File: config.mk
export PLATFORM = asap7
export DESIGN_NAME = conv1d_pool_stream
export DESIGN_NICKNAME = d
export VERILOG_FILES = /design/src/rtl/conv1d_pool_stream.sv
export SDC_FILE = /design/constraint.sdc
export NUM_CORES = 2
export LEC_CHECK = 0
export BUFFER_PORTS_ARGS = -buffer_cell BUFx2_ASAP7_75t_R
export CAP_MARGIN = 30
export CORE_ASPECT_RATIO = 0.9
export CORE_MARGIN = 0.75
export CORE_UTILIZATION = 67
export CORNER = TC
export CTS_BUF_LIST = BUFx8_ASAP7_75t_R
export DETAILED_ROUTE_END_ITERATION = 8
export GPL_TIMING_DRIVEN = 1
export PLACE_DENSITY = 0.95
export SLEW_MARGIN = 10
export SYNTH_ARGS = -nofsm -noshare
export SYNTH_HDL_FRONTEND = slang
export SYNTH_SLANG_ARGS = --single-unit
File: constraint.sdc
# times in ps, capacitances in fF
create_clock -name clk -period 6060 [get_ports clk]
set_input_delay 303 -clock clk [delete_from_list [all_inputs] [get_ports clk]]
set_output_delay 303 -clock clk [all_outputs]
set_load 2 [all_outputs]
File: src/rtl/conv1d_pool_stream.sv
// Streaming Conv1D -> optional ReLU -> MaxPool stage with valid/ready on input and output.
// Build option CONV1D_POOL_SAT_EN: saturate the per-channel result instead of two's-complement wrap.
module conv1d_pool_stream #(
  parameter int IN_LEN = 784,
  parameter int IN_CH  = 1,
  parameter int OUT_CH = 4,
  parameter int KERNEL = 5,
  parameter int POOL   = 4,
  parameter int BITS   = 31,
  parameter int FRAC   = 16,
  localparam int CH_W  = (OUT_CH > 1) ? $clog2(OUT_CH) : 1,
  localparam int IDX_W = (IN_LEN > 1) ? $clog2(IN_LEN) : 1
) (
  input  logic                                   clk,
  input  logic                                   rst,
  input  logic                                   start,
  input  logic                                   act_en,
  input  logic                                   in_valid,
  output logic                                   in_ready,
  input  logic [BITS:0]                          in_data,
  input  logic [OUT_CH*IN_CH*KERNEL*(BITS+1)-1:0] weights,
  input  logic [OUT_CH*(BITS+1)-1:0]             bias,
  output logic                                   out_valid,
  input  logic                                   out_ready,
  output logic [BITS:0]                          out_data,
  output logic [CH_W-1:0]                        out_ch,
  output logic [IDX_W-1:0]                       out_idx,
  output logic                                   busy,
  output logic                                   frame_done
);

  localparam int W     = BITS + 1;
  localparam int AW    = 2 * W;
  localparam int NW    = OUT_CH * IN_CH * KERNEL;
  localparam int POS_W = $clog2(IN_LEN + 1);
  localparam int C_W   = (IN_CH > 1) ? $clog2(IN_CH) : 1;
  localparam int K_W   = (KERNEL > 1) ? $clog2(KERNEL) : 1;
  localparam int P_W   = (POOL > 1) ? $clog2(POOL) : 1;
  localparam int WI_W  = (NW > 1) ? $clog2(NW) : 1;

  typedef enum logic [2:0] {IDLE, FILL, MAC, FIN, EMIT, DONE} state_t;
  state_t state, state_nxt;

  logic                act_q;
  logic [POS_W-1:0]    pos;
  logic [C_W-1:0]      c_in, c_cnt;
  logic [K_W-1:0]      k_cnt;
  logic [CH_W-1:0]     o_cnt;
  logic [P_W-1:0]      pc;
  logic [IDX_W-1:0]    grp;
  logic signed [W-1:0] stage [IN_CH];
  logic signed [W-1:0] win [KERNEL][IN_CH];
  logic signed [W-1:0] mx [OUT_CH];
  logic signed [AW-1:0] acc;

  logic signed [W-1:0] w_arr [NW];
  logic signed [W-1:0] b_arr [OUT_CH];

  always_comb begin
    for (int i = 0; i < NW; i++) w_arr[i] = weights[i*W +: W];
    for (int i = 0; i < OUT_CH; i++) b_arr[i] = bias[i*W +: W];
  end

  function automatic logic signed [W-1:0] max_init(input logic relu);
    return relu ? '0 : {1'b1, {BITS{1'b0}}};
  endfunction

  logic last_beat, last_tap, last_ch, last_pool, frame_in;
  assign last_beat = in_valid && (c_in == C_W'(IN_CH - 1));
  assign last_tap  = (k_cnt == K_W'(KERNEL - 1)) && (c_cnt == C_W'(IN_CH - 1));
  assign last_ch   = (o_cnt == CH_W'(OUT_CH - 1));
  assign last_pool = (pc == P_W'(POOL - 1));
  assign frame_in  = (pos == POS_W'(IN_LEN));

  logic [WI_W-1:0]      w_idx;
  logic signed [W-1:0]  tap_x, tap_w, red;
  logic signed [AW-1:0] prod, sum, act;

  assign w_idx = WI_W'((int'(o_cnt) * IN_CH + int'(c_cnt)) * KERNEL + int'(k_cnt));
  assign tap_x = win[k_cnt][c_cnt];
  assign tap_w = w_arr[w_idx];
  assign prod  = $signed({{W{tap_x[W-1]}}, tap_x}) * $signed({{W{tap_w[W-1]}}, tap_w});
  assign sum   = acc + $signed({{W{b_arr[o_cnt][W-1]}}, b_arr[o_cnt]});
  assign act   = (act_q && sum[AW-1]) ? '0 : sum;

`ifdef CONV1D_POOL_SAT_EN
  // In range exactly when every bit above BITS matches the sign.
  always_comb begin
    if (act[AW-1:BITS] == '0 || act[AW-1:BITS] == '1) red = W'(act);
    else red = act[AW-1] ? {1'b1, {BITS{1'b0}}} : {1'b0, {BITS{1'b1}}};
  end
`else
  assign red = W'(act);
`endif

  always_ff @(posedge clk or posedge rst) begin
    if (rst) state <= IDLE;
    else     state <= state_nxt;
  end

  always_comb begin
    state_nxt  = state;
    in_ready   = 1'b0;
    out_valid  = 1'b0;
    out_data   = '0;
    out_ch     = '0;
    out_idx    = '0;
    busy       = (state != IDLE);
    frame_done = 1'b0;
    case (state)
      IDLE: if (start) state_nxt = FILL;
      FILL: begin
        in_ready = 1'b1;
        if (last_beat && pos >= POS_W'(KERNEL - 1)) state_nxt = MAC;
      end
      MAC: if (last_tap) state_nxt = FIN;
      FIN: begin
        if (!last_ch)       state_nxt = MAC;
        else if (last_pool) state_nxt = EMIT;
        else if (frame_in)  state_nxt = DONE;
        else                state_nxt = FILL;
      end
      EMIT: begin
        out_valid = 1'b1;
        out_data  = mx[o_cnt];
        out_ch    = o_cnt;
        out_idx   = grp;
        if (out_ready && last_ch) state_nxt = frame_in ? DONE : FILL;
      end
      DONE: begin
        frame_done = 1'b1;
        state_nxt  = IDLE;
      end
      default: state_nxt = IDLE;
    endcase
  end

  always_ff @(posedge clk or posedge rst) begin
    if (rst) begin
      act_q <= 1'b0;
      pos   <= '0;
      c_in  <= '0;
      c_cnt <= '0;
      k_cnt <= '0;
      o_cnt <= '0;
      pc    <= '0;
      grp   <= '0;
      acc   <= '0;
      for (int c = 0; c < IN_CH; c++) stage[c] <= '0;
      for (int k = 0; k < KERNEL; k++)
        for (int c = 0; c < IN_CH; c++) win[k][c] <= '0;
      for (int o = 0; o < OUT_CH; o++) mx[o] <= '0;
    end else begin
      case (state)
        IDLE: if (start) begin
          act_q <= act_en;
          pos   <= '0;
          c_in  <= '0;
          c_cnt <= '0;
          k_cnt <= '0;
          o_cnt <= '0;
          pc    <= '0;
          grp   <= '0;
          acc   <= '0;
          for (int o = 0; o < OUT_CH; o++) mx[o] <= max_init(act_en);
        end
        FILL: if (in_valid) begin
          stage[c_in] <= in_data;
          if (last_beat) begin
            // Whole position gathered: shift window, oldest position at index 0.
            c_in <= '0;
            pos  <= pos + POS_W'(1);
            for (int k = 0; k < KERNEL - 1; k++) win[k] <= win[k+1];
            for (int c = 0; c < IN_CH; c++)
              win[KERNEL-1][c] <= (c == IN_CH - 1) ? in_data : stage[c];
          end else begin
            c_in <= c_in + C_W'(1);
          end
        end
        MAC: begin
          acc <= acc + (prod >>> FRAC);
          if (k_cnt == K_W'(KERNEL - 1)) begin
            k_cnt <= '0;
            c_cnt <= last_tap ? '0 : c_cnt + C_W'(1);
          end else begin
            k_cnt <= k_cnt + K_W'(1);
          end
        end
        FIN: begin
          acc <= '0;
          if (red > mx[o_cnt]) mx[o_cnt] <= red;
          if (last_ch) begin
            o_cnt <= '0;
            pc    <= last_pool ? '0 : pc + P_W'(1);
          end else begin
            o_cnt <= o_cnt + CH_W'(1);
          end
        end
        EMIT: if (out_ready) begin
          if (last_ch) begin
            o_cnt <= '0;
            grp   <= grp + IDX_W'(1);
            for (int o = 0; o < OUT_CH; o++) mx[o] <= max_init(act_q);
          end else begin
            o_cnt <= o_cnt + CH_W'(1);
          end
        end
        default: ;
      endcase
    end
  end

endmodule

# ---- Word-level counts from Yosys, hierarchy flattened
# Index checks and enable logic that the tools add are counted.
dict set report word_totals {
  ff_bits 385
  inputBits 806
  output_inout_bits 48
  wordCells 154
}
dict set report op_classes {
  n_addsub 11
  mul 2
  order_cmp 7
  n_eq_ne 20
  mux 64
  bitwise 5
  n_reduce_logical 26
}
# operator n
set ops {}
lappend ops {{128-bit two-way mux} 4}
lappend ops {{32-bit two-way mux} 14}
lappend ops {{128-bit case mux with 3 select lines} 1}
lappend ops {{64-bit case mux with 3 select lines} 1}
lappend ops {{32-bit binary-select mux with 5-bit select} 1}
lappend ops {{32-bit binary-select mux with 2-bit select} 2}
lappend ops {{128-bit bitwise mux} 1}
lappend ops {{32-bit binary-select mux with 3-bit select} 1}
lappend ops {{64-bit by 32-bit adder with 64-bit output} 1}
lappend ops {{64-bit by 48-bit adder with 64-bit output} 1}
lappend ops {{32-bit demux with 2-bit select} 1}
lappend ops {{32-bit by 32-bit multiplier with 64-bit output} 1}
lappend ops {{64-bit two-way mux} 1}
lappend ops {{10-bit two-way mux} 6}
lappend ops {{10-bit case mux with 2 select lines} 2}
lappend ops {{32-bit > comparator} 1}
lappend ops {{3-bit two-way mux} 9}
lappend ops {{2-bit inequality test, second input constant} 11}
lappend ops {{10-bit by 1-bit adder with 10-bit output, second input constant} 2}
lappend ops {{3-bit case mux with 5 select lines} 1}
lappend ops {{3-bit AND reduction} 5}
lappend ops {{2-bit two-way mux} 6}
lappend ops {{4-bit AND reduction} 3}
lappend ops {{10-bit equality test, second input constant} 1}
lappend ops {{other kinds (31)} 58}

# ---- Depth between registers and ports, before layout
dict set report depth {
  word_depth 10
  ltp_mapped 66
  depth_no_buf 53
}

# ---- Worst setup path before layout
# OpenSTA, ideal clock, no wires.
dict set report synth_path {
  path_kind {register to register}
  from {reg o_cnt[1]}
  to {reg acc[61]}
  setup_ps 27.0
  arrival_ps 2061.4
  t_required_ps 6033.0
  path_slack_ps 3971.7
  stages_incl_launch_ff 63
  path_cell_list {DFFASRHQNx1 > BUFx2 > BUFx2 > BUFx2 > BUFx2 > BUFx2 > BUFx2 > BUFx2 > AO21x1 > XNOR2x2 > FAx1 > INVx1 > OR3x1 > AND2x2 > BUFx2 > BUFx2 > BUFx2 > BUFx2 > [... 27 more ...] > OR4x1 > OA211x2 > OA31x2 > XOR2x2 > XNOR2x2 > OR2x2 > OR5x1 > AO21x1 > AND3x1 > OA21x2 > OA211x2 > OA21x2 > OR2x2 > OA21x2 > OA211x2 > AO21x1 > XOR2x1 > OAI22x1}
}
dict set report synth_via {
  elab_chain_cells 10
}
# item line_no
set synth_rtl {}
lappend synth_rtl {{start, declared} 48} ;# logic [CH_W-1:0] o_cnt;
lappend synth_rtl {{start signal, assigned} 196} ;# o_cnt <= o_cnt + CH_W'(1);
lappend synth_rtl {{start signal, assigned} 205} ;# o_cnt <= o_cnt + CH_W'(1);
lappend synth_rtl {{2-bit by 1-bit adder with 3-bit output} 79} ;# assign w_idx = WI_W'((int'(o_cnt) * IN_CH + int'(c_cnt)) * KERNEL + int'(k_cnt));
lappend synth_rtl {{3-bit by 3-bit multiplier with 5-bit output} 79}
lappend synth_rtl {{5-bit by 3-bit adder with 5-bit output} 79}
lappend synth_rtl {{5-bit NOT with 6-bit output (not written as such)} 81} ;# assign tap_w = w_arr[w_idx];
lappend synth_rtl {{32-bit binary-select mux with 5-bit select} 81}
lappend synth_rtl {{32-bit two-way mux (not written as such) (2 in a row)} 81}
lappend synth_rtl {{32-bit by 32-bit multiplier with 64-bit output} 82} ;# assign prod = $signed({{W{tap_x[W-1]}}, tap_x}) * $signed({{W{tap_w[W-1]}}, tap_w});
lappend synth_rtl {{64-bit by 48-bit adder with 64-bit output} 181} ;# acc <= acc + (prod >>> FRAC);
lappend synth_rtl {{64-bit case mux with 3 select lines} 154} ;# case (state)
lappend synth_rtl {{end signal, assigned} 181}
lappend synth_rtl {{end, declared} 54} ;# logic signed [AW-1:0] acc;
# No other way between the ends. The select of a mux whose other input is x is not followed.
# A chain may end at the register's enable or synchronous reset.

# ---- Worst setup path in the final report
dict set report layout_path {
  from {reg o_cnt[0]}
  to {reg acc[52]}
}
# The elaborated chain is that of the path after synthesis.

==> out/metrics.csv <==
metric,value,unit
Rel. slew slack,6.288,%
number of instances in the placed design,10438,
DRT Pass-1 Iters,6,
hold_buf cts,0,
top post-synthesis cells by area,"FAx1 20%, DFFASRHQNx1 14%, AND2x2 11%",
global-route wire length before repair,45.00,mm
Diodes inserted,0,
Yosys top cell area share,20.31,%
WS Path Type,flop to flop,
Post-synth ARST share,100.0,%
Synth cell types,50,
initial core utilization,67.19,%
CTS Buffer Depth,3,
fin crit period,2294,ps
clock root cell,BUFx8,
cell accounting for the most synthesized area,FAx1,
crit share post-route,37.85,%
# setup viols final,0,
Routed WL,30.08,mm
WL M4,5.503,mm
Worst-Margin Slew,299.9,ps
min-delay worst type,flop to flop,
DRT iter0 DRCs,2671,
"delay-heaviest family, CP",adder cells,
DR WL/cell,2.858,µm
# rows,138,
area of the die,0.001668,mm²
Post-Layout Cell Count,10524,
most frequent cells in the layout,"2001 x INVx1, 1319 x AND2x2, 1032 x FAx1",
share of post-route cells with drive strength above 1,37.34,%
Synth Area per Inst,0.1111,µm²
Seq cells post-synth,385,
Post-CTS Resized,0,
Area Overhead vs Synth,6.752,%
max-cap violations,0,
status,"complete, no violations",
crit path buf inv count,8,
# Post-CTS Setup Buffers,0,
area of the mapped netlist,0.001037,mm²
clock latency on the worst-skew pair,97,ps
Post-Route Setup TNS,0,ps
RSZ-0062 raised after global routing,false,
core box area,0.001543,mm²
Final GP Congestion,0.7189,
vias in the first global route,82845,
top_reg_cell synth,DFFASRHQNx1,
vias,86156,
CP Data Arrival Time,2366,ps
cell mode on critical path,FAx1,
Final Max Tran Viols,0,
H-tree Lvls,2,
CTS tree,built,
nets,11983,
FF-to-FF setup slack,3766,ps
worst-case clock skew,12.21,ps
CP Data Required Time,6132,ps
Fmax,436.0,MHz
chip width,42.97,µm
DIE HEIGHT,38.82,µm
CP max stage delay,121,ps
total track usage,21.23,%
Port Buffer Count,853,
"most common cell after layout, fill and taps aside",INVx1,
CP Launch Type,flop,
final hold violation count,0,
# clock sinks,385,
Hold Slack,57.41,ps
detailed-routing wirelength on M2,6.409,mm
pin count of the biggest net entering global routing,140,
post-synthesis sequential area ratio,14.07,%
Syn. warnings,1,
Vias/cell,8.187,
crit path max fanout,139,
ANT nets after route,0,
clock-pin transition on the worst setup and hold timing paths,16,ps
global route total overflow,0,
element type at the critical path end,flop,
cell count after synthesis,9337,
Post-DP HPWL,24.10,mm
total CTS buffers,47,
top-level I/O count,854,
slowest CP cell,DFFASRHQNx1,
# DRC,0,
M3 wire length,14.90,mm
per-layer routing:
layer	global-route usage, %	share of wire (%)	vias up
M7	1.048	0.61	-
M6	0.07012	0.13	20
M5	12.40	10	72
M4	7.563	18	1832
M3	44.00	50	10739
M2	39.97	21	45494
M1	-	-	27999
state kept, by name (all words and copies together), names as in the netlist:
name,cells
win,160
mx,128
act_q,1
grp,10
pc,2
state,3
pos,10
c_cnt,1
c_in,1
acc,64
o_cnt,2
k_cnt,3
worst register-to-register path: cells and delay by family (launching register included):
family,cells,stage delay (ps)
adders and majority gates,7,504
buffers and inverters,8,448
and+or+nand+nor,9,429
xor gates and xnor gates,7,398
AOI/OAI and AO/OA,12,375
DFF,1,121
Yosys cell counts, types with 14 or more instances:
cell type    instances
AND5x1              14
BUFx2              574
NAND2x1            805
AO21x1             465
NOR2x1             156
OA21x2             204
MAJx2              147
INVx1             1990
XNOR2x2            292
FAx1              1032
DFFASRHQNx1        385
AOI21x1            168
OR2x2              225
NAND3x1             21
AND2x2            1319
OAI21x1             95
OA31x2              23
OAI22x1             52
AND3x1             184
AND4x1              36
OR4x1               22
OA211x2            340
AO32x1             179
OR3x1              301
XOR2x2             178
OR5x1               19
path summary, 6_finish.rpt:
check / from / end / cells past startpoint
worst max-delay path: o_cnt[0]$_DFFE_PP0P_ / acc[52]$_DFFE_PP0P_ / 43
worst min-delay path: win[133]$_DFFE_PP0P_ / win[133]$_DFFE_PP0P_ / 1
worst max register to register: o_cnt[0]$_DFFE_PP0P_ / acc[52]$_DFFE_PP0P_ / 43
worst min register to register: win[133]$_DFFE_PP0P_ / win[133]$_DFFE_PP0P_ / 1
max in group asynchronous: rst / mx[13]$_DFFE_PP0P_ / 5
min in group asynchronous: rst / win[22]$_DFFE_PP0P_ / 2
through the flow:
stage	instance area (µm²)	setup slack, ps	util, %
after floorplan	1054	3972	-
after CTS	1105	3896	71.62
after detailed placement	1093	3896	70.83
after global routing	1107	3757	71.73
final	1107	3766	71.73
after global placement	1092	3951	70.76
logic make-up (layout without fill, tap and decap cells):
family	after synthesis	after routing	synth area share (%)
adders and majority gates	1180	1180	22.19
xor gates and xnor gates	478	478	7.404
AOI/OAI and AO/OA	1599	1599	17.07
DFF	385	385	14.07
and+or+nand+nor	3111	3111	26.63
other	1	385	0.004218
buffers and inverters	2583	3040	12.63
area by class of cell:
class / count / area, µm²
Sequential cell: 385 / 145.9
Multi-Input combinational cell: 6368 / 760.0
Tap cell: 346 / 10.09
Fill cell: 5887 / 436.3
Clock inverter: 27 / 2.435
Inverter: 1991 / 87.19
Tie cell: 385 / 16.84
Timing Repair Buffer: 967 / 74.84
Clock buffer: 55 / 9.623
Power is left out: the tool's default activity adds up to more than one toggle a clock period on the data nets, which glitch-free logic cannot reach.
